[src/rtl/mc_control_fsm_pkg.sv]
// Shared types and encodings for the multi-cycle RV64 main controller.
package mc_ctrl_pkg;

  // Controller states; one instruction walks a subset of these.
  typedef enum logic [3:0] {
    ST_IDLE     = 4'd0,
    ST_FETCH    = 4'd1,
    ST_DECODE   = 4'd2,
    ST_MEM_ADDR = 4'd3,
    ST_MEM_RD   = 4'd4,
    ST_MEM_WB   = 4'd5,
    ST_MEM_WR   = 4'd6,
    ST_EXEC_R   = 4'd7,
    ST_EXEC_I   = 4'd8,
    ST_ALU_WB   = 4'd9,
    ST_BRANCH   = 4'd10,
    ST_TRAP     = 4'd11
  } state_e;

  // Major opcodes recognised by the decoder.
  localparam logic [6:0] OP_LOAD   = 7'b0000011;
  localparam logic [6:0] OP_STORE  = 7'b0100011;
  localparam logic [6:0] OP_RTYPE  = 7'b0110011;
  localparam logic [6:0] OP_ITYPE  = 7'b0010011;
  localparam logic [6:0] OP_BRANCH = 7'b1100011;

  // ALU operand-B select.
  localparam logic [1:0] ALUB_REG    = 2'b00;
  localparam logic [1:0] ALUB_FOUR   = 2'b01;
  localparam logic [1:0] ALUB_IMM    = 2'b10;
  localparam logic [1:0] ALUB_IMM_SH = 2'b11;

  // ALU operation class handed to the ALU control unit.
  localparam logic [1:0] ALUOP_ADD   = 2'b00;
  localparam logic [1:0] ALUOP_SUB   = 2'b01;
  localparam logic [1:0] ALUOP_FUNCT = 2'b10;

  // Trap causes.
  localparam logic [1:0] CAUSE_NONE    = 2'b00;
  localparam logic [1:0] CAUSE_ILLEGAL = 2'b01;
  localparam logic [1:0] CAUSE_TIMEOUT = 2'b10;

  // Moore part of the control word; fetch_ld is later qualified by mem_ready
  // to form ir_write and pc_write.
  typedef struct packed {
    logic       mem_read;
    logic       mem_write;
    logic       iord;
    logic       fetch_ld;
    logic       pc_write_cond;
    logic       pc_src;
    logic       alu_src_a;
    logic [1:0] alu_src_b;
    logic [1:0] alu_op;
    logic       reg_write;
    logic       mem_to_reg;
    logic       trap;
  } ctrl_out_t;

  // States that wait on the memory handshake and run the timeout counter.
  function automatic logic is_wait_state(input state_e s);
    return (s == ST_FETCH) || (s == ST_MEM_RD) || (s == ST_MEM_WR);
  endfunction

endpackage

[src/rtl/mc_control_fsm_if.sv]
// Controller <-> datapath/memory signal bundle.
interface mc_control_fsm_if #(
  parameter int RET_W = 32
);
  logic             run;
  logic [6:0]       opcode;
  logic             zero;
  logic             mem_ready;
  logic             mem_read;
  logic             mem_write;
  logic             iord;
  logic             ir_write;
  logic             pc_write;
  logic             pc_write_cond;
  logic             pc_src;
  logic             alu_src_a;
  logic [1:0]       alu_src_b;
  logic [1:0]       alu_op;
  logic             reg_write;
  logic             mem_to_reg;
  logic             trap;
  logic [1:0]       trap_cause;
  logic [RET_W-1:0] retired;

  modport master (
    input  run, opcode, zero, mem_ready,
    output mem_read, mem_write, iord, ir_write, pc_write, pc_write_cond,
           pc_src, alu_src_a, alu_src_b, alu_op, reg_write, mem_to_reg,
           trap, trap_cause, retired
  );

  modport slave (
    output run, opcode, zero, mem_ready,
    input  mem_read, mem_write, iord, ir_write, pc_write, pc_write_cond,
           pc_src, alu_src_a, alu_src_b, alu_op, reg_write, mem_to_reg,
           trap, trap_cause, retired
  );
endinterface

[src/rtl/mc_control_fsm_mem_wait_timer.sv]
// Saturating wait counter for memory handshakes; flags when the limit is hit.
module mem_wait_timer #(
  parameter int MEM_TIMEOUT = 16
) (
  input  logic clk,
  input  logic rst_n,
  input  logic i_clear,
  input  logic i_enable,
  output logic o_timeout
);
  localparam int CNT_W = $clog2(MEM_TIMEOUT + 1);

  logic [CNT_W-1:0] r_count;
  logic             w_at_limit;

  assign w_at_limit = (r_count == CNT_W'(MEM_TIMEOUT));
  assign o_timeout  = w_at_limit;

  // Count idle handshake cycles, clearing on state entry and holding at the limit.
  always_ff @(posedge clk or negedge rst_n) begin
    if (!rst_n) begin
      r_count <= '0;
    end else if (i_clear) begin
      r_count <= '0;
    end else if (i_enable && !w_at_limit) begin
      r_count <= r_count + CNT_W'(1);
    end else begin
      r_count <= r_count;
    end
  end
endmodule

[src/rtl/mc_control_fsm.sv]
// Multi-cycle main controller: sequences fetch/decode/execute/memory/writeback.
module mc_control_fsm
  import mc_ctrl_pkg::*;
#(
  parameter int MEM_TIMEOUT = 16,
  parameter int RET_W       = 32
) (
  input logic               clk,
  input logic               rst_n,
  mc_control_fsm_if.master  bus
);
  state_e           r_state;
  state_e           w_state_nxt;
  ctrl_out_t        r_out;
  logic [1:0]       r_trap_cause;
  logic [1:0]       w_cause_nxt;
  logic [RET_W-1:0] r_retired;
  logic             w_in_wait;
  logic             w_timeout;
  logic             w_timeout_hit;
  logic             w_instr_end;
  logic             w_timer_clr;
  logic             w_timer_en;

  // Control word for a state; the registered copy always matches r_state.
  function automatic ctrl_out_t decode_state(input state_e s);
    ctrl_out_t o;
    o = '0;
    case (s)
      ST_FETCH: begin
        o.mem_read  = 1'b1;
        o.fetch_ld  = 1'b1;
        o.alu_src_b = ALUB_FOUR;
        o.alu_op    = ALUOP_ADD;
      end
      ST_DECODE: begin
        o.alu_src_b = ALUB_IMM_SH;
        o.alu_op    = ALUOP_ADD;
      end
      ST_MEM_ADDR: begin
        o.alu_src_a = 1'b1;
        o.alu_src_b = ALUB_IMM;
        o.alu_op    = ALUOP_ADD;
      end
      ST_MEM_RD: begin
        o.mem_read = 1'b1;
        o.iord     = 1'b1;
      end
      ST_MEM_WB: begin
        o.reg_write  = 1'b1;
        o.mem_to_reg = 1'b1;
      end
      ST_MEM_WR: begin
        o.mem_write = 1'b1;
        o.iord      = 1'b1;
      end
      ST_EXEC_R: begin
        o.alu_src_a = 1'b1;
        o.alu_src_b = ALUB_REG;
        o.alu_op    = ALUOP_FUNCT;
      end
      ST_EXEC_I: begin
        o.alu_src_a = 1'b1;
        o.alu_src_b = ALUB_IMM;
        o.alu_op    = ALUOP_FUNCT;
      end
      ST_ALU_WB: begin
        o.reg_write = 1'b1;
      end
      ST_BRANCH: begin
        o.alu_src_a     = 1'b1;
        o.alu_src_b     = ALUB_REG;
        o.alu_op        = ALUOP_SUB;
        o.pc_write_cond = 1'b1;
        o.pc_src        = 1'b1;
      end
      ST_TRAP: begin
        o.trap = 1'b1;
      end
      default: begin
        o = '0;
      end
    endcase
    return o;
  endfunction

  assign w_in_wait     = is_wait_state(r_state);
  assign w_timeout_hit = w_in_wait && w_timeout && !bus.mem_ready;
  assign w_instr_end   = (r_state == ST_MEM_WB) || (r_state == ST_ALU_WB) ||
                         (r_state == ST_BRANCH) ||
                         ((r_state == ST_MEM_WR) && bus.mem_ready);
  assign w_timer_clr   = (w_state_nxt != r_state);
  assign w_timer_en    = w_in_wait && !bus.mem_ready;

  mem_wait_timer #(
    .MEM_TIMEOUT (MEM_TIMEOUT)
  ) u_timer (
    .clk       (clk),
    .rst_n     (rst_n),
    .i_clear   (w_timer_clr),
    .i_enable  (w_timer_en),
    .o_timeout (w_timeout)
  );

  // Next-state and trap-cause selection.
  always_comb begin
    w_state_nxt = r_state;
    w_cause_nxt = r_trap_cause;
    case (r_state)
      ST_IDLE: begin
        if (bus.run) w_state_nxt = ST_FETCH;
        else         w_state_nxt = ST_IDLE;
      end
      ST_FETCH: begin
        if (bus.mem_ready) begin
          w_state_nxt = ST_DECODE;
        end else if (w_timeout_hit) begin
          w_state_nxt = ST_TRAP;
          w_cause_nxt = CAUSE_TIMEOUT;
        end else begin
          w_state_nxt = ST_FETCH;
        end
      end
      ST_DECODE: begin
        case (bus.opcode)
          OP_LOAD, OP_STORE: w_state_nxt = ST_MEM_ADDR;
          OP_RTYPE:          w_state_nxt = ST_EXEC_R;
          OP_ITYPE:          w_state_nxt = ST_EXEC_I;
          OP_BRANCH:         w_state_nxt = ST_BRANCH;
          default: begin
            w_state_nxt = ST_TRAP;
            w_cause_nxt = CAUSE_ILLEGAL;
          end
        endcase
      end
      ST_MEM_ADDR: begin
        if (bus.opcode == OP_LOAD) w_state_nxt = ST_MEM_RD;
        else                       w_state_nxt = ST_MEM_WR;
      end
      ST_MEM_RD: begin
        if (bus.mem_ready) begin
          w_state_nxt = ST_MEM_WB;
        end else if (w_timeout_hit) begin
          w_state_nxt = ST_TRAP;
          w_cause_nxt = CAUSE_TIMEOUT;
        end else begin
          w_state_nxt = ST_MEM_RD;
        end
      end
      ST_MEM_WR: begin
        if (bus.mem_ready) begin
          w_state_nxt = bus.run ? ST_FETCH : ST_IDLE;
        end else if (w_timeout_hit) begin
          w_state_nxt = ST_TRAP;
          w_cause_nxt = CAUSE_TIMEOUT;
        end else begin
          w_state_nxt = ST_MEM_WR;
        end
      end
      ST_MEM_WB, ST_ALU_WB, ST_BRANCH: begin
        w_state_nxt = bus.run ? ST_FETCH : ST_IDLE;
      end
      ST_EXEC_R, ST_EXEC_I: begin
        w_state_nxt = ST_ALU_WB;
      end
      ST_TRAP: begin
        w_state_nxt = ST_TRAP;
      end
      default: begin
        w_state_nxt = ST_IDLE;
      end
    endcase
  end

  // State, registered control word, trap cause and retire counter.
  always_ff @(posedge clk or negedge rst_n) begin
    if (!rst_n) begin
      r_state      <= ST_IDLE;
      r_out        <= '0;
      r_trap_cause <= CAUSE_NONE;
      r_retired    <= '0;
    end else begin
      r_state      <= w_state_nxt;
      r_out        <= decode_state(w_state_nxt);
      r_trap_cause <= w_cause_nxt;
      if (w_instr_end) r_retired <= r_retired + RET_W'(1);
      else             r_retired <= r_retired;
    end
  end

  // Strobes drop in the cycle a wait times out; fetch loads need mem_ready.
  assign bus.mem_read      = r_out.mem_read & ~w_timeout_hit;
  assign bus.mem_write     = r_out.mem_write & ~w_timeout_hit;
  assign bus.iord          = r_out.iord;
  assign bus.ir_write      = r_out.fetch_ld & bus.mem_ready;
  assign bus.pc_write      = r_out.fetch_ld & bus.mem_ready;
  assign bus.pc_write_cond = r_out.pc_write_cond;
  assign bus.pc_src        = r_out.pc_src;
  assign bus.alu_src_a     = r_out.alu_src_a;
  assign bus.alu_src_b     = r_out.alu_src_b;
  assign bus.alu_op        = r_out.alu_op;
  assign bus.reg_write     = r_out.reg_write;
  assign bus.mem_to_reg    = r_out.mem_to_reg;
  assign bus.trap          = r_out.trap;
  assign bus.trap_cause    = r_trap_cause;
  assign bus.retired       = r_retired;
endmodule

[src/flat_wrapper.sv]
// flat-port wrapper written by rule: the top's interface ports become plain ports
module mc_control_fsm_flat import mc_ctrl_pkg::*;
#(
  parameter int MEM_TIMEOUT = 16,
  parameter int RET_W       = 32
)
  (clk, rst_n, bus_run, bus_opcode, bus_zero, bus_mem_ready, bus_mem_read, bus_mem_write, bus_iord, bus_ir_write, bus_pc_write, bus_pc_write_cond, bus_pc_src, bus_alu_src_a, bus_alu_src_b, bus_alu_op, bus_reg_write, bus_mem_to_reg, bus_trap, bus_trap_cause, bus_retired);
  mc_control_fsm_if #(.RET_W(RET_W)) bus_i ();
  input logic clk;
  input logic rst_n;
  input wire logic [$bits(bus_i.run)-1:0] bus_run;
  input wire logic [$bits(bus_i.opcode)-1:0] bus_opcode;
  input wire logic [$bits(bus_i.zero)-1:0] bus_zero;
  input wire logic [$bits(bus_i.mem_ready)-1:0] bus_mem_ready;
  output wire logic [$bits(bus_i.mem_read)-1:0] bus_mem_read;
  output wire logic [$bits(bus_i.mem_write)-1:0] bus_mem_write;
  output wire logic [$bits(bus_i.iord)-1:0] bus_iord;
  output wire logic [$bits(bus_i.ir_write)-1:0] bus_ir_write;
  output wire logic [$bits(bus_i.pc_write)-1:0] bus_pc_write;
  output wire logic [$bits(bus_i.pc_write_cond)-1:0] bus_pc_write_cond;
  output wire logic [$bits(bus_i.pc_src)-1:0] bus_pc_src;
  output wire logic [$bits(bus_i.alu_src_a)-1:0] bus_alu_src_a;
  output wire logic [$bits(bus_i.alu_src_b)-1:0] bus_alu_src_b;
  output wire logic [$bits(bus_i.alu_op)-1:0] bus_alu_op;
  output wire logic [$bits(bus_i.reg_write)-1:0] bus_reg_write;
  output wire logic [$bits(bus_i.mem_to_reg)-1:0] bus_mem_to_reg;
  output wire logic [$bits(bus_i.trap)-1:0] bus_trap;
  output wire logic [$bits(bus_i.trap_cause)-1:0] bus_trap_cause;
  output wire logic [$bits(bus_i.retired)-1:0] bus_retired;
  assign bus_i.run = bus_run;
  assign bus_i.opcode = bus_opcode;
  assign bus_i.zero = bus_zero;
  assign bus_i.mem_ready = bus_mem_ready;
  assign bus_mem_read = bus_i.mem_read;
  assign bus_mem_write = bus_i.mem_write;
  assign bus_iord = bus_i.iord;
  assign bus_ir_write = bus_i.ir_write;
  assign bus_pc_write = bus_i.pc_write;
  assign bus_pc_write_cond = bus_i.pc_write_cond;
  assign bus_pc_src = bus_i.pc_src;
  assign bus_alu_src_a = bus_i.alu_src_a;
  assign bus_alu_src_b = bus_i.alu_src_b;
  assign bus_alu_op = bus_i.alu_op;
  assign bus_reg_write = bus_i.reg_write;
  assign bus_mem_to_reg = bus_i.mem_to_reg;
  assign bus_trap = bus_i.trap;
  assign bus_trap_cause = bus_i.trap_cause;
  assign bus_retired = bus_i.retired;
  mc_control_fsm #(.MEM_TIMEOUT(MEM_TIMEOUT), .RET_W(RET_W)) u_core (.clk(clk), .rst_n(rst_n), .bus(bus_i));
endmodule
[config.mk]
export PLATFORM = asap7
export DESIGN_NAME = mc_control_fsm_flat
export DESIGN_NICKNAME = d
export VERILOG_FILES = /design/src/rtl/mc_control_fsm_pkg.sv /design/src/rtl/mc_control_fsm_if.sv /design/src/rtl/mc_control_fsm_mem_wait_timer.sv /design/src/rtl/mc_control_fsm.sv /design/src/flat_wrapper.sv
export SDC_FILE = /design/constraint.sdc
export NUM_CORES = 1
export LEC_CHECK = 0
export BUFFER_PORTS_ARGS = -buffer_cell BUFx2_ASAP7_75t_R
export CAP_MARGIN = 0
export CORE_ASPECT_RATIO = 0.75
export CORE_MARGIN = 2.5
export CORE_UTILIZATION = 60
export CORNER = BC
export CTS_CLUSTER_SIZE = 24
export DETAILED_ROUTE_END_ITERATION = 10
export GPL_ROUTABILITY_DRIVEN = 0
export PLACE_DENSITY_LB_ADDON = 0.15
export RECOVER_POWER = 25
export SLEW_MARGIN = 10
export SYNTH_ARGS = -nofsm -noshare
export SYNTH_HDL_FRONTEND = slang
export SYNTH_SLANG_ARGS = --single-unit
[constraint.sdc]
# times in ps, capacitances in fF
create_clock -name clk -period 812 [get_ports clk]
set_clock_uncertainty 20 [all_clocks]
set_input_delay 81.2 -clock clk [delete_from_list [all_inputs] [get_ports clk]]
set_output_delay 81.2 -clock clk [all_outputs]
set_load 1 [all_outputs]
[asap7_excerpts/config.mk]
# Some lines of asap7/config.mk
# A value set with ?= is a default, which the design's own settings replace.
export DONT_USE_CELLS          = *x1p*_ASAP7* *xp*_ASAP7*
export DONT_USE_CELLS          += SDF* ICG*
export PLACE_DENSITY ?= 0.60
export MIN_ROUTING_LAYER       ?= M2
export MIN_CLK_ROUTING_LAYER   ?= M4
export MAX_ROUTING_LAYER       ?= M7
[asap7_excerpts/tech.lef]
# Some lines of asap7/lef/asap7_tech_1x_201209.lef
LAYER M2
  TYPE ROUTING ;
  DIRECTION HORIZONTAL ;
  WIDTH 0.018 ;
  PITCH 0.045 0.036 ;
END M2
LAYER M3
  TYPE ROUTING ;
  DIRECTION VERTICAL ;
  PITCH 0.036 ;
  WIDTH 0.018 ;
END M3
LAYER M4
  TYPE ROUTING ;
  DIRECTION HORIZONTAL ;
  PITCH 0.048 ;
  WIDTH 0.024 ;
END M4
LAYER M5
  TYPE ROUTING ;
  DIRECTION VERTICAL ;
  PITCH 0.048 ;
  WIDTH 0.024 ;
END M5
LAYER M6
  TYPE ROUTING ;
  DIRECTION HORIZONTAL ;
  PITCH 0.064 ;
  WIDTH 0.032 ;
END M6
LAYER M7
  TYPE ROUTING ;
  DIRECTION VERTICAL ;
  PITCH 0.064 ;
  WIDTH 0.032 ;
  TYPE ROUTING ;
  DIRECTION VERTICAL ;
END M7
# Some lines of asap7/lef/asap7sc7p5t_28_R_1x_220121a.lef
SITE asap7sc7p5t
  CLASS CORE ;
  SIZE 0.054 BY 0.270 ;
END asap7sc7p5t
[asap7_excerpts/setRC.tcl]
# Some lines of asap7/setRC.tcl
# Resistance in kohm and capacitance in fF, per um of wire. Final timing uses extracted values instead.
set_layer_rc -layer M2 -resistance 4.62311E-02 -capacitance 1.84542E-01
set_layer_rc -layer M3 -resistance 3.63251E-02 -capacitance 1.53955E-01
set_layer_rc -layer M4 -resistance 2.03083E-02 -capacitance 1.89434E-01
set_layer_rc -layer M5 -resistance 1.93005E-02 -capacitance 1.71593E-01
set_layer_rc -layer M6 -resistance 1.18619E-02 -capacitance 1.76146E-01
set_layer_rc -layer M7 -resistance 1.25311E-02 -capacitance 1.47030E-01
set_wire_rc -signal -resistance 3.23151E-02 -capacitance 1.73323E-01
set_wire_rc -clock -resistance 5.13971E-02 -capacitance 1.44549E-01
[asap7_excerpts/cells.lib]
/* Excerpt of the cell library that the flow read, with its values unchanged. Cells: for some kinds
   of gate, the type with the most total area after synthesis of run 1. Some cells of the worst
   setup path after synthesis of run 1 are included. Delay tables are given for some arcs of that
   path, cut to the rows and columns near its slews and loads. Further tables are examples, with
   their first few index points only. All files have the units and conditions of the first. Other
   cells, attributes and tables are omitted. */
/* asap7/lib/NLDM/asap7sc7p5t_INVBUF_RVT_FF_nldm_220122.lib.gz */
library (asap7sc7p5t_INVBUF_RVT_FF_nldm_211120) {
  delay_model : table_lookup;
  capacitive_load_unit (1,ff);
  leakage_power_unit : "1pW";
  time_unit : "1ps";
  voltage_unit : "1V";
  nom_temperature : 0;
  nom_voltage : 0.77;
  operating_conditions (PVT_0P77V_0C) {
    process : 1;
    temperature : 0;
    voltage : 0.77;
  }
  lu_table_template (delay_template_7x7_x1) {
    variable_1 : input_net_transition;
    variable_2 : total_output_net_capacitance;
  }
  cell (BUFx3_ASAP7_75t_R) {
    area : 0.08748;
    pin (Y) {
      direction : output;
      function : "A";
      max_capacitance : 92.16;
      timing () {
        related_pin : "A";
        timing_sense : positive_unate;
        timing_type : combinational;
        cell_rise (delay_template_7x7_x1) {
          index_1 ("5, 10");
          index_2 ("5.76, 11.52, 23.04");
          values ( \
            "16.1685, 21.4832, 31.7658", \
            "17.6644, 22.9715, 33.2555" \
          );
        }
      }
    }
    pin (A) {
      direction : input;
      capacitance : 0.693513;
    }
  }
  cell (INVx1_ASAP7_75t_R) {
    area : 0.04374;
    leakage_power () {
      value : 32.6162;
    }
    pin (Y) {
      direction : output;
      function : "!A";
      max_capacitance : 46.08;
    }
    pin (A) {
      direction : input;
      capacitance : 0.683716;
    }
  }
}
/* asap7/lib/NLDM/asap7sc7p5t_SIMPLE_RVT_FF_nldm_211120.lib.gz */
library (asap7sc7p5t_SIMPLE_RVT_FF_nldm_250407) {
  lu_table_template (delay_template_7x7) {
    variable_1 : input_net_transition;
    variable_2 : total_output_net_capacitance;
  }
  power_lut_template (power_template_7x7) {
    variable_1 : input_transition_time;
    variable_2 : total_output_net_capacitance;
  }
  cell (AND2x2_ASAP7_75t_R) {
    area : 0.08748;
    cell_leakage_power : 91.3895;
    leakage_power () {
      value : 91.3895;
    }
    pin (Y) {
      direction : output;
      function : "(A * B)";
      max_capacitance : 92.16;
    }
    pin (A) {
      direction : input;
      capacitance : 0.565527;
    }
    pin (B) {
      direction : input;
      capacitance : 0.577011;
    }
  }
  cell (AND4x1_ASAP7_75t_R) {
    area : 0.10206;
    pin (Y) {
      direction : output;
      function : "(A * B * C * D)";
      max_capacitance : 46.08;
      timing () {
        related_pin : "B";
        timing_sense : positive_unate;
        timing_type : combinational;
        cell_rise (delay_template_7x7) {
          index_1 ("5, 10, 20");
          index_2 ("0.72, 1.44");
          values ( \
            "20.3351, 23.2283", \
            "21.2481, 24.134", \
            "23.2168, 26.0965" \
          );
        }
      }
    }
    pin (A) {
      direction : input;
      capacitance : 0.65759;
    }
    pin (B) {
      direction : input;
      capacitance : 0.613859;
    }
    pin (C) {
      direction : input;
      capacitance : 0.612111;
    }
    pin (D) {
      direction : input;
      capacitance : 0.630056;
    }
  }
  cell (OR5x1_ASAP7_75t_R) {
    area : 0.11664;
    pin (Y) {
      direction : output;
      function : "(A) + (B) + (C) + (D) + (E)";
      max_capacitance : 46.08;
      timing () {
        related_pin : "B";
        timing_sense : positive_unate;
        timing_type : combinational;
        cell_fall (delay_template_7x7) {
          index_1 ("5, 10");
          index_2 ("1.44, 2.88");
          values ( \
            "30.7983, 35.9428", \
            "31.7457, 36.8997" \
          );
        }
      }
    }
    pin (A) {
      direction : input;
      capacitance : 0.56734;
    }
    pin (B) {
      direction : input;
      capacitance : 0.522478;
    }
    pin (C) {
      direction : input;
      capacitance : 0.520474;
    }
    pin (D) {
      direction : input;
      capacitance : 0.52088;
    }
    pin (E) {
      direction : input;
      capacitance : 0.561649;
    }
  }
  cell (XNOR2x2_ASAP7_75t_R) {
    area : 0.16038;
    cell_leakage_power : 154.365;
    leakage_power () {
      value : 154.365;
    }
    pin (Y) {
      direction : output;
      function : "(A * B) + (!A * !B)";
      max_capacitance : 92.16;
      timing () {
        related_pin : "B";
        timing_sense : non_unate;
        timing_type : combinational;
        cell_rise (delay_template_7x7) {
          index_1 ("10, 20, 40");
          index_2 ("2.88, 5.76");
          values ( \
            "24.0141, 28.081", \
            "26.647, 30.717", \
            "30.251, 34.3231" \
          );
        }
      }
      internal_power () {
        related_pin : "B";
        rise_power (power_template_7x7) {
          index_1 ("5, 10, 20");
          index_2 ("1.44, 2.88, 5.76");
          values ( \
            "1.28126, 1.30148, 1.31864", \
            "1.26902, 1.28803, 1.30624", \
            "1.2616, 1.28099, 1.29937" \
          );
        }
      }
    }
    pin (A) {
      direction : input;
      capacitance : 1.08224;
    }
    pin (B) {
      direction : input;
      capacitance : 1.01434;
    }
  }
}
/* asap7/lib/NLDM/asap7sc7p5t_SEQ_RVT_FF_nldm_220123.lib */
library (asap7sc7p5t_SEQ_RVT_FF_nldm_220123) {
  power_lut_template (passive_power_template_7x1) {
    variable_1 : input_transition_time;
  }
  cell (DFFASRHQNx1_ASAP7_75t_R) {
    area : 0.37908;
    leakage_power () {
      value : 190.671;
    }
    pin (QN) {
      direction : output;
      function : "IQN";
      max_capacitance : 46.08;
    }
    pin (CLK) {
      direction : input;
      capacitance : 0.503152;
      internal_power () {
        when : "(!D * !RESETN * !SETN * !QN)";
        rise_power (passive_power_template_7x1) {
          index_1 ("5, 10, 20");
          values ( \
            "0.3345, 0.32966, 0.324972" \
          );
        }
      }
    }
    pin (D) {
      direction : input;
      capacitance : 0.623429;
    }
    pin (RESETN) {
      direction : input;
      capacitance : 0.802909;
    }
    pin (SETN) {
      direction : input;
      capacitance : 1.16446;
    }
    ff (IQN,IQNN) {
      clear : "!SETN";
      clocked_on : "CLK";
      next_state : "!D";
      preset : "!RESETN";
    }
  }
}
# Word level (Yosys, flattened, before mapping)
# Index checks and enable logic that the tools add are counted.
# word_totals
register_bits	57
latchBits	0
ramBits	0
romBits	0
inputBits	12
out_inout_bits	49
n_memories	0
# classes
addsub	2
mul	0
div	0
magnitude_cmp	0
n_eq_ne	32
shift	0
mux	26
bitwise_logic	4
n_reduce_logical	25
# op_table
operator	count
adder 32 x 1 -> 32 bit (second input constant)	1
== test 4 x 3 -> 1 bit (second input constant)	8
== test 4 bit (second input constant)	8
one-hot mux 4 bit (8 select lines)	1
two-way mux 4 bit	6
one-hot mux 4 bit (6 select lines)	1
== test 4 x 2 -> 1 bit (second input constant)	4
one-hot mux 4 bit (4 select lines)	1
== test 7 x 6 -> 1 bit (second input constant)	2
two-way mux 2 bit	5
two-way mux 5 bit	2
OR reduction 2 bit	5
two-way mux 1 bit	9
== test 4 x 1 -> 1 bit (second input constant)	2
OR reduction 4 bit	2
== test 7 x 2 -> 1 bit (second input constant)	1
== test 7 x 5 -> 1 bit (second input constant)	1
== test 7 bit (second input constant)	1
adder 5 x 1 -> 5 bit (second input constant)	1
== test 5 bit (second input constant)	1
logical AND 1 bit	5
logical OR 1 bit	5
OR reduction 5 bit	1
logical NOT 4 bit	1
10 further kinds	15

# Depth between registers and ports, before layout
# Gate-level depths: netlist of run 1.
# depth
depth_word	11
mapped_depth	9

# Hierarchy
# A second synthesis of run 1 with hierarchy kept.
# hier_totals
hier_cells	340
hier_area_um2	48.595
# by_module_without_submodules
module	instances	cells_per_inst	area_per_inst_um2	seq_area_each_um2
mc_control_fsm	1	309	43.740	18.954
mem_wait_timer	1	31	4.855	1.895

# Least setup slack after synthesis of run 1
# Ideal clock, no wire load.
# synth_path
kind	input-to-reg
startpoint	input port bus_mem_ready
endpoint	register u_core.u_timer.r_count[0]
arrival_time_ps	239.8
t_required_ps	777.0
path_slack_ps	537.2
path_stages	7
path_buffers	1
path_cell_list	OR5x1 > AOI21x1 > OA21x2 > OR4x1 > BUFx3 > XNOR2x2 > AND4x1
# synth_between
elab_chain_cells	7
word_cells_on_any_way	14
classes_between	1 x eq/ne; 8 x mux; 5 x reduce/logical
# synth_rtl
element	line	source
start, declared	flat_wrapper.sv:14	input wire logic [$bits(bus_i.mem_ready)-1:0] bus_mem_ready;
logical NOT 1 bit	mc_control_fsm.sv:88	assign w_timeout_hit = w_in_wait && w_timeout && !bus.mem_ready;
logical AND 1 bit	mc_control_fsm.sv:88	
two-way mux 4 bit (on tied branches)	mc_control_fsm.sv:143, mc_control_fsm.sv:153	
two-way mux 4 bit (on tied branches)	mc_control_fsm.sv:141, mc_control_fsm.sv:151	
one-hot mux 4 bit (8 select lines) (*)	mc_control_fsm.sv:109	case (r_state)
net u_core.w_state_nxt[0]	mc_control_fsm.sv:13	state_e w_state_nxt;
!= test 4 bit (*)	mc_control_fsm.sv:92	assign w_timer_clr = (w_state_nxt != r_state);
two-way mux 5 bit or nonzero test 2 bit (tied branches)	-	
end signal, assigned	mc_control_fsm_mem_wait_timer.sv:26	r_count <= r_count + CNT_W'(1);
end signal, assigned	mc_control_fsm_mem_wait_timer.sv:28	r_count <= r_count;
end, declared	mc_control_fsm_mem_wait_timer.sv:13	logic [CNT_W-1:0] r_count;
# The timed path passes the listed nets; every way through them passes the cells marked *.
# A chain may end at the register's enable or synchronous reset.

# Worst setup path in the final report of run 1
# layout_path
startpoint	register u_core.r_state[3]
endpoint	output port bus_mem_write
# layout_between
elab_chain_cells	7
word_cells_on_any_way	9
classes_between	3 x eq/ne; 2 x bitwise; 4 x reduce/logical
# layout_rtl
element	line	source
start, declared	mc_control_fsm.sv:12	state_e r_state;
start signal, assigned	mc_control_fsm.sv:183	r_state <= w_state_nxt;
== test 4 x 1 -> 1 bit or == test 4 x 3 -> 1 bit (tied branches)	mc_control_fsm_pkg.sv:62	return (s == ST_FETCH) || (s == ST_MEM_RD) || (s == ST_MEM_WR);
logical OR 1 bit	mc_control_fsm_pkg.sv:62	
logical OR 1 bit (*)	mc_control_fsm_pkg.sv:62	
logical AND 1 bit (*) (2 in a row)	mc_control_fsm.sv:88	
NOT 1 bit (*)	mc_control_fsm.sv:193	assign bus.mem_write = r_out.mem_write & ~w_timeout_hit;
AND 1 bit (*)	mc_control_fsm.sv:193	
end, declared	flat_wrapper.sv:16	output wire logic [$bits(bus_i.mem_write)-1:0] bus_mem_write;
# Every way passes the cells marked *; elsewhere a longest branch is shown, timed or not.

# The excerpt's cells in the synthesized netlist of run 1
# synth_cells_by_type
lib_cell	count	area_um2
DFFASRHQNx1	55	20.849
XNOR2x2	23	3.689
INVx1	58	2.537
AND2x2	25	2.187
AND4x1	8	0.816
OR5x1	2	0.233
BUFx3	2	0.175
other types (19)	137	13.384
total	310	43.871

# Cell delays on the worst setup path before layout of run 1
# Ideal clock, no wire load.
# synth_launch
kind	input-to-reg
input_arrival_ps	81.2
# synth_path_arcs
lib_cell	arc	edge_in_out	in_slew_ps	load_fF	arc_delay_ps
OR5x1	B to Y	fall to fall	0.0	2.52	33.7
AOI21x1	B to Y	fall to rise	20.8	5.89	25.9
OA21x2	A1 to Y	rise to rise	40.2	0.66	22.8
OR4x1	A to Y	rise to rise	7.3	0.69	10.7
BUFx3	A to Y	rise to rise	7.0	6.90	17.8
XNOR2x2	B to Y	rise to rise	16.9	3.07	26.1
AND4x1	B to Y	rise to rise	13.8	0.62	21.6
# synth_path_end
arrival_time_ps	239.8
t_required_ps	777.0
path_slack_ps	537.3

==> results of run 1 <==
report_power, final:
part	total (mW)	internal (mW)	switching, mW	leakage (nW)
sequential	0.134	0.109	0.0256	6.26
combinational	0.180	0.0888	0.0911	20.6
clock	0.0450	0.0124	0.0326	0.424
how the worst min path moves through the flow:
| stage | to | slack [ps] | cells after the start |
|---|---|---|---|
| 2_1_floorplan | u_core.bus.trap_cause[0] | 18 | 1 |
| 3_3_place_gp | u_core.bus.trap_cause[0] | 20 | 1 |
| 3_5_place_dp | u_core.bus.trap_cause[0] | 20 | 1 |
| 4_1_cts | u_core.bus.trap_cause[0] | 20 | 1 |
| 5_1_grt | u_core.bus.trap_cause[0] | 21 | 1 |
| 6_report | u_core.bus.trap_cause[0] | 20 | 1 |
metal layers:
layer | global-route usage | wire, um | vias up
M2 | 0.1187 | 304 | 1597
M1 | - | - | 1157
M4 | 0.02843 | 102 | 34
M5 | 0.01467 | 35 | 0
M7 | 0 | 0 | -
M6 | 0 | 0 | 0
M3 | 0.09536 | 350 | 191
final cells by class:
| class | instances | area share |
|---|---|---|
| Clock buffer | 6 | 0.008470 |
| Inverter | 58 | 0.04912 |
| Multi-Input combinational cell | 183 | 0.3755 |
| Timing Repair Buffer | 59 | 0.08329 |
| Sequential cell | 55 | 0.4037 |
| Tie cell | 55 | 0.04658 |
| Tap cell | 52 | 0.02936 |
| Clock inverter | 2 | 0.003953 |
per-stage QoR:
step           instances  cell area (sq um)
2_1_floorplan        364              46.23
3_3_place_gp         462              51.00
3_5_place_dp         462              51.00
4_1_cts              470              51.64
5_1_grt              470              51.64
6_report             470              51.64
cells in the final DEF (no fill, tap or decap):
master	n
OR4x1	17
AND2x2	25
TIEHIx1	55
OR2x2	3
AO21x1	14
OAI21x1	16
INVx1	58
OA211x2	1
AND4x1	8
NAND2x1	10
INVx5	2
XOR2x2	1
OR3x1	24
AND5x1	2
OA21x2	7
AOI22x1	1
XNOR2x2	23
BUFx2	65
OR5x1	2
NAND3x1	2
AOI21x1	3
NOR2x1	8
XNOR2x1	3
AND3x1	13
DFFASRHQNx1	55
cell families after synthesis:
family	after synthesis	share of synthesized area
flip-flops	55	0.4752
AO/OA/AOI/OAI	42	0.1007
buffers and inverters	71	0.08175
XOR/XNOR	27	0.09970
other	1	0.0009970
AND/OR/NAND/NOR	114	0.2416
Yosys cell counts (3+ instances only):
library cell	number
AND2x2	25
AND3x1	13
AND4x1	8
AO21x1	14
AOI21x1	3
BUFx2	10
DFFASRHQNx1	55
INVx1	58
NAND2x1	10
NOR2x1	8
OA21x2	7
OAI21x1	16
OR2x2	3
OR3x1	24
OR4x1	17
XNOR2x1	3
XNOR2x2	23
==> impl_metrics.tcl, run 1 <==
set metrics [dict create \
    die_w_um 14.87 \
    min-delay-start "u_core.bus.trap_cause[0]" \
    cts_made_buffers 5 \
    grt_pass1_wl_um 1295 \
    peakVddDrop_mv 2.768 \
    cp_top_family "flip-flops" \
    die_y_um 12.41 \
    required_ps 711 \
    regToRegEndpoint "u_core.u_timer.r_count[2]" \
    cts.sinks 55 \
    cts_setup_buffers 0 \
    syn_inst 310 \
    holdBufCountCts 0 \
    postRouteWirelength_um 793 \
    total_power_uw 359.2 \
    slowest_stage "DFFASRHQNx1" \
    synthToLayoutAreaGrowth_pct 17.71 \
    power_density_nw_per_um2 6955 \
    worst_slack_ps 459.7 \
    start_util 0.6359 \
    reg2reg_slack_ps 485 \
    crit_arrival_ps 251 \
    endpoint "bus_mem_write" \
    drc_errors 0 \
    hpwl_um 640.7 \
    synth_area_leader_cell "DFFASRHQNx1" \
    cts_max_level 2 \
    synthesis.area_sq_um 43.87 \
    clock_path_buffers 2 \
    setup_viol 0 \
    vias 2979 \
    start_kind "register" \
    clk_latency_ps 44 \
    cts-root-buf "BUFx2" \
    p_leak_nw 27.24 \
    rr_worst_depth 7 \
    drtPass1Iterations 2 \
    multi_input_area_sq_um 19.39 \
    critPathMaxFanout 11 \
    finalSetupTns_ps 0 \
    post-route-period-util 0.4339 \
    clkSlewWorstSetupHoldPaths_ps 37 \
    track_usage 0.05248 \
    final_nets 429 \
    synth-main-ff-cell "DFFASRHQNx1" \
    crit_cells 5 \
    fmax_mhz 2838 \
    final_max_slew_viol_count 0 \
    endpoint_kind "output pin" \
    cts_tree "built" \
    relSlewSlack 0.4014 \
    drive_above_1_share 0.3038 \
    dp_slack_ps 493.0 \
    hold_viol 0 \
    rows 26 \
    vias_per_cell 6.338 \
    ys_top_cells_by_area "DFFASRHQNx1, XNOR2x2, INVx1" \
    outcome "finished clean" \
    crit_path_cell_trace "INVx1, OR5x1, AOI21x1, NOR2x1, BUFx2" \
    grt_pass1_vias 2666 \
    nFillCells 362 \
    min_path_type "register to register" \
    finish.utilization 0.7485 \
    wl_per_cell_um 1.687 \
    grt_start_max_net_pins 56 \
    ys_types 26 \
    design.die.area_sq_um 184.5 \
    postSynth.asyncResetShare 1.000 \
    drv_cap 0 \
    io_pins 61 \
    crit_buf_inv 2 \
    slowest_delay_ps 73 \
    drt_iter0_drc 60 \
    r2r-start "u_core.r_state[3]" \
    yosysWarnings 1 \
    core_sq_um 68.99 \
    cts_resized 0 \
    numPortBuffers 59 \
    synth-seq-cells 55 \
    drtAntennaViolNets 0 \
    largest_reg_flops 32 \
    avgSynthCellArea_sq_um 0.1415 \
    register_area_sq_um 20.85 \
    synth_top_area_share 0.4752 \
    diodes 0 \
    fin_crit_ps 352.3 \
    hold_ws_ps 19.78 \
    worst_slew_pin_slew_ps 191.6 \
    synth-seq-area-share 0.4752 \
    grt-ovfl-total 0 \
    rsz0062_at_grt "no" \
    worst-setup-path-type "register to output pin" \
    cp-startpoint "u_core.r_state[3]" \
]
(Power assumes the default switching activity.)
==> run 2, diff against run 1 <==
--- a/config.mk
+++ b/config.mk
@@ -5,11 +5,12 @@
 export SDC_FILE = /design/constraint.sdc
 export NUM_CORES = 1
 export LEC_CHECK = 0
+export ABC_AREA = 1
 export BUFFER_PORTS_ARGS = -buffer_cell BUFx2_ASAP7_75t_R
 export CAP_MARGIN = 0
 export CORE_ASPECT_RATIO = 0.75
 export CORE_MARGIN = 2.5
-export CORE_UTILIZATION = 60
+export CORE_UTILIZATION = 58
 export CORNER = BC
 export CTS_CLUSTER_SIZE = 24
 export DETAILED_ROUTE_END_ITERATION = 10
==> constraint.sdc (replaced) <==
# times in ps, capacitances in fF
create_clock -name clk -period 368 [get_ports clk]
set_clock_uncertainty 20 [all_clocks]
set_input_delay 36.8 -clock clk [delete_from_list [all_inputs] [get_ports clk]]
set_output_delay 36.8 -clock clk [all_outputs]
set_load 1 [all_outputs]
==> run 2 against run 1 <==
Clock power rose to 3.0 times the previous value. Sequential power up 120%. Die area increased by 14%. Clock-buffer cell count is the same. First-iteration DRC count up 10%. Largest power group unchanged. Flip-flop and latch count is the same. Synthesized area increased by 19%. Critical path type is now register to register. Combinational power rose to 2.8 times the previous value.
==> impl_metrics.tcl, run 2 <==
set metrics [dict create \
    post-route-period-util 0.8192 \
    cts-root-buf "BUFx4" \
    cts_tree "built" \
    core_sq_um 85.41 \
    dp_slack_ps 71.75 \
    register_area_sq_um 20.85 \
    p_leak_nw 32.24 \
    vias_per_cell 6.021 \
    cts_setup_buffers 0 \
    multi_input_area_sq_um 26.52 \
    peakVddDrop_mv 5.183 \
    synthToLayoutAreaGrowth_pct 16.82 \
    fin_area_sq_um 61.05 \
    numPortBuffers 59 \
    grt_start_max_net_pins 56 \
    fin_crit_ps 301.4 \
    synth-main-ff-cell "DFFASRHQNx1" \
    grt_pass1_vias 3162 \
    cp-startpoint "u_core.r_state[2]" \
    vias 3366 \
    worst-setup-path-type "register to register" \
    ys_top_cells_by_area "DFFASRHQNx1, NOR2x1, NAND2x1" \
    synth-seq-cells 55 \
    worst_slew_pin_slew_ps 228.7 \
    largest_reg_flops 32 \
    drt_iter0_drc 66 \
    cts_max_level 2 \
    synth-seq-area-share 0.3990 \
    endpoint_kind "register" \
    drive_above_1_share 0.2675 \
    rsz0062_at_grt "no" \
    drc_errors 0 \
    cts_resized 0 \
    power_density_nw_per_um2 15300 \
    rows 29 \
    outcome "finished clean" \
    hpwl_um 788.6 \
    final_nets 512 \
    hold_viol 0 \
    ys_types 32 \
    avgSynthCellArea_sq_um 0.1350 \
    synthesis.area_sq_um 52.26 \
    design.die.area_sq_um 211.0 \
    drtAntennaViolNets 0 \
    synth_top_area_share 0.3990 \
    postSynth.asyncResetShare 1.000 \
    use_m3 0.1021 \
    r2r-start "u_core.r_state[2]" \
    yosysMostFrequentCell "INVx1" \
    worst_slack_ps 66.55 \
    synth_area_leader_cell "DFFASRHQNx1" \
    place_inst 547 \
    holdBufCountCts 3 \
    relSlewSlack 0.2853 \
    final_max_slew_viol_count 0 \
    die_w_um 15.96 \
    placed_area_sq_um 59.57 \
    diodes 0 \
    track_usage 0.05423 \
    postRouteWirelength_um 941 \
    clk_latency_ps 45 \
    crit_arrival_ps 315 \
    clock_path_buffers 2 \
    start_util 0.6118 \
    grt_pass1_wl_um 1528 \
    start_kind "register" \
    wl_per_cell_um 1.683 \
    grt_busiest_layer "M2" \
    io_pins 61 \
    finalSetupTns_ps 0 \
    critPathMaxFanout 12 \
    nFillCells 467 \
    final_common_cell "INVx1" \
    grt-ovfl-total 0 \
    use_m2 0.1208 \
    grt_use_m4 0.02824 \
    cts.sinks 55 \
    die_y_um 13.22 \
    setup_viol 0 \
    clkSlewWorstSetupHoldPaths_ps 25 \
    cts_made_buffers 5 \
    drtPass1Iterations 2 \
    drv_cap 0 \
    layout.cells.non_filler 559 \
    syn_inst 387 \
    total_power_uw 933.8 \
    synth_common_cells "INVx1, DFFASRHQNx1, NOR2x1" \
    fmax_mhz 3317 \
    layout_common_cells "INVx1, BUFx2, DFFASRHQNx1, TIEHIx1, NOR2x1" \
    min_path_type "input port to async pin" \
    required_ps 382 \
    yosysWarnings 1 \
]
run 2: kinds of logic (layout without fill, tap and decap cells):
kind of cell | count (synthesis) | in the layout | synth area share
AO/OA/AOI/OAI | 44 | 44 | 0.09375
XOR/XNOR | 26 | 26 | 0.08008
buffers and inverters | 94 | 154 | 0.09263
flip-flops | 55 | 55 | 0.3990
other | 1 | 55 | 0.0008371
AND/OR/NAND/NOR | 167 | 167 | 0.3337
run 2: final cells by class:
cell class	count	share of cell area
multi-input cells	237	0.4344
flip-flops and latches	55	0.3415
repair buffers	63	0.07523
inverters	83	0.06234
tie cells	55	0.03941
well taps	58	0.02770
clock buffers	6	0.01218
clock inverters	2	0.007165
run 2: worst max-delay path, cell delays in order, from the launching register on:
cell	delay, ps
DFFASRHQNx1	77
INVx5	15
NAND2x1	16
NOR3x1	16
INVx1	12
NAND2x1	43
AND3x1	44
NAND2x1	16
XOR2x2	27
run 2: routing by layer:
layer / vias up / wire (um) / part of all wire
M1: 1334 / - / -
M2: 1839 / 360 / 0.38
M3: 152 / 438 / 0.47
M4: 41 / 103 / 0.11
M5: 0 / 39 / 0.041
M6: 0 / 0 / 0
M7: - / 0 / 0
run 2: through the flow:
step                hold slack (ps)  utilization
floorplan                   -0.1035            -
global placement              22.11       0.6975
detailed placement            22.73       0.6975
CTS                           7.249       0.7139
global route                  7.895       0.7147
finish                       0.7073       0.7147
run 2: power breakdown:
part           switching [mW]  total [mW]  internal, mW
registers              0.0541       0.290         0.236
logic                   0.323       0.509         0.187
clock network          0.0780       0.135        0.0566
total                   0.455       0.934         0.479
run 2: worst paths after layout:
check	to	slack (ps)	depth (start not counted)
setup / recovery	u_core.bus.retired[9]	67	8
hold / removal	u_core.bus.alu_src_a	0.7	2
setup reg to reg	u_core.bus.retired[9]	67	8
hold reg to reg	u_core.bus.retired[11]	23	1
max in group asynchronous	u_core.bus.retired[8]	266	2
min in group clk	u_core.r_state[0]	8	5
==> run 3, diff against run 2 <==
==> constraint.sdc (replaced) <==
# times in ps, capacitances in fF
create_clock -name clk -period 292 [get_ports clk]
set_clock_uncertainty 20 [all_clocks]
set_input_delay 29.2 -clock clk [delete_from_list [all_inputs] [get_ports clk]]
set_output_delay 29.2 -clock clk [all_outputs]
set_load 1 [all_outputs]
==> run 3 against run 2 <==
Clock-buffer cell count shrank 1. First-iteration DRC count up 21%. Clock power up 4%. Combinational power up 35%. Sequential share of layout area down 0.15 points. Register-to-register slack got worse by 50 ps. Wire length is 3.1% higher. Via count increased by 0.39%. Utilization rose by 0.32 points. Setup slack lost 52 ps. Sequential power up 19%. Critical endpoint is now bus_mem_read. Largest cell class unchanged. Largest power group unchanged. Highest routed layer unchanged.
==> impl_metrics.tcl, run 3 (synthesis gave the netlist of run 2 again) <==
set metrics [dict create \
    finish.utilization 0.7180 \
    r2r-start "u_core.r_state[2]" \
    hold_ws_ps 1.205 \
    worst_slew_pin_slew_ps 197.5 \
    grt_pass1_vias 3234 \
    drc_errors 0 \
    wl_per_cell_um 1.720 \
    final_common_cell "INVx1" \
    rows 29 \
    drtPass1Iterations 3 \
    die_y_um 13.22 \
    setup_viol 0 \
    die_w_um 15.96 \
    drive_above_1_share 0.2747 \
    register_area_sq_um 20.85 \
    cts_setup_buffers 0 \
    peakVddDrop_mv 6.205 \
    dp_slack_ps 21.57 \
    relSlewSlack 0.3828 \
    post-route-period-util 0.9510 \
    outcome "finished clean" \
    cts_made_buffers 5 \
    grt_pass1_wl_um 1579 \
    drt_iter0_drc 80 \
    nFillCells 472 \
    cts_max_level 2 \
    grt-ovfl-total 0 \
    hpwl_um 809.2 \
    cts-root-buf "BUFx4" \
    endpoint_kind "output pin" \
    required_ps 243 \
    multi_input_area_sq_um 26.52 \
    place_inst 553 \
    layout_common_cells "INVx1, BUFx2, DFFASRHQNx1, TIEHIx1, NOR2x1" \
    start_kind "register" \
    fmax_mhz 3601 \
    clk_latency_ps 46 \
    drtAntennaViolNets 0 \
    critPathMaxFanout 6 \
    worst_slack_ps 14.32 \
    vias 3379 \
    wl_m3_um 462 \
    cts.sinks 55 \
    reg2reg_slack_ps 17 \
    synthToLayoutAreaGrowth_pct 17.35 \
    wl_m4_um 110 \
    numPortBuffers 59 \
    rr_worst_depth 8 \
    clkSlewWorstSetupHoldPaths_ps 23 \
    diodes 0 \
    worst-setup-path-type "register to output pin" \
    core_sq_um 85.41 \
    largest_reg_flops 32 \
    regToRegEndpoint "u_core.bus.retired[9]" \
    clock_path_buffers 2 \
    cts_tree "built" \
    grt_start_max_net_pins 56 \
    io_pins 61 \
    layout.cells.non_filler 564 \
    fin_crit_ps 277.7 \
    start_util 0.6118 \
    rsz0062_at_grt "no" \
    final_max_slew_viol_count 0 \
    power_density_nw_per_um2 19150 \
    drv_cap 0 \
    hold_viol 0 \
    total_power_mw 1.175 \
    final_nets 518 \
    postRouteWirelength_um 970 \
    fin_area_sq_um 61.32 \
    drt-m2-wl_um 356 \
    p_leak_nw 32.58 \
    track_usage 0.05665 \
    finalSetupTns_ps 0 \
    crit_arrival_ps 228 \
    placed_area_sq_um 60.10 \
    min_path_type "input port to async pin" \
    design.die.area_sq_um 211.0 \
    vias_per_cell 5.991 \
]
==> run 3: power breakdown <==
| part | internal [mW] | switching (mW) | leakage (nW) |
|---|---|---|---|
| sequential | 0.297 | 0.0492 | 6.12 |
| combinational | 0.252 | 0.435 | 25.9 |
| clock | 0.0480 | 0.0935 | 0.545 |
==> run 3: critical path, cell delays in order (launching register included) <==
cell	delay (ps)
DFFASRHQNx1	67
BUFx3	25
NAND2x2	15
NOR2x1	13
OAI21x1	17
NOR2x2	19
NOR2x1	10
BUFx2	15
==> run 3: routing by layer <==
layer,vias up,global-route usage,part of all wire
M1,1344,-,-
M2,1822,0.1228,0.37
M3,167,0.1100,0.48
M4,46,0.02751,0.11
M5,0,0.01589,0.042
M6,0,0,0
M7,-,0,0
==> run 3: layout make-up <==
cell class | count | share of cell area
repair buffers | 69 | 0.08345
clock inverters | 2 | 0.006895
inverters | 83 | 0.06205
multi-input cells | 237 | 0.4325
flip-flops and latches | 55 | 0.3400
well taps | 58 | 0.02758
clock buffers | 5 | 0.008321
tie cells | 55 | 0.03923
==> run 3: worst max-delay path by stage <==
stage	from	end	depth (start not counted)
3_3_place_gp	u_core.r_state[2]	u_core.bus.retired[9]	8
6_report	u_core.r_state[2]	bus_mem_read	7
4_1_cts	u_core.r_state[2]	bus_mem_read	7
3_5_place_dp	u_core.r_state[2]	u_core.bus.retired[9]	8
5_1_grt	u_core.r_state[2]	bus_mem_write	7
2_1_floorplan	u_core.r_state[1]	u_core.bus.retired[29]	10
==> run 3: what timing repair did <==
| item | CTS | global route |
|---|---|---|
| gates resized for setup | 0 | 0 |
| hold endpoints to repair | 1 | 8 |
| hold buffers | 3 | 1 |
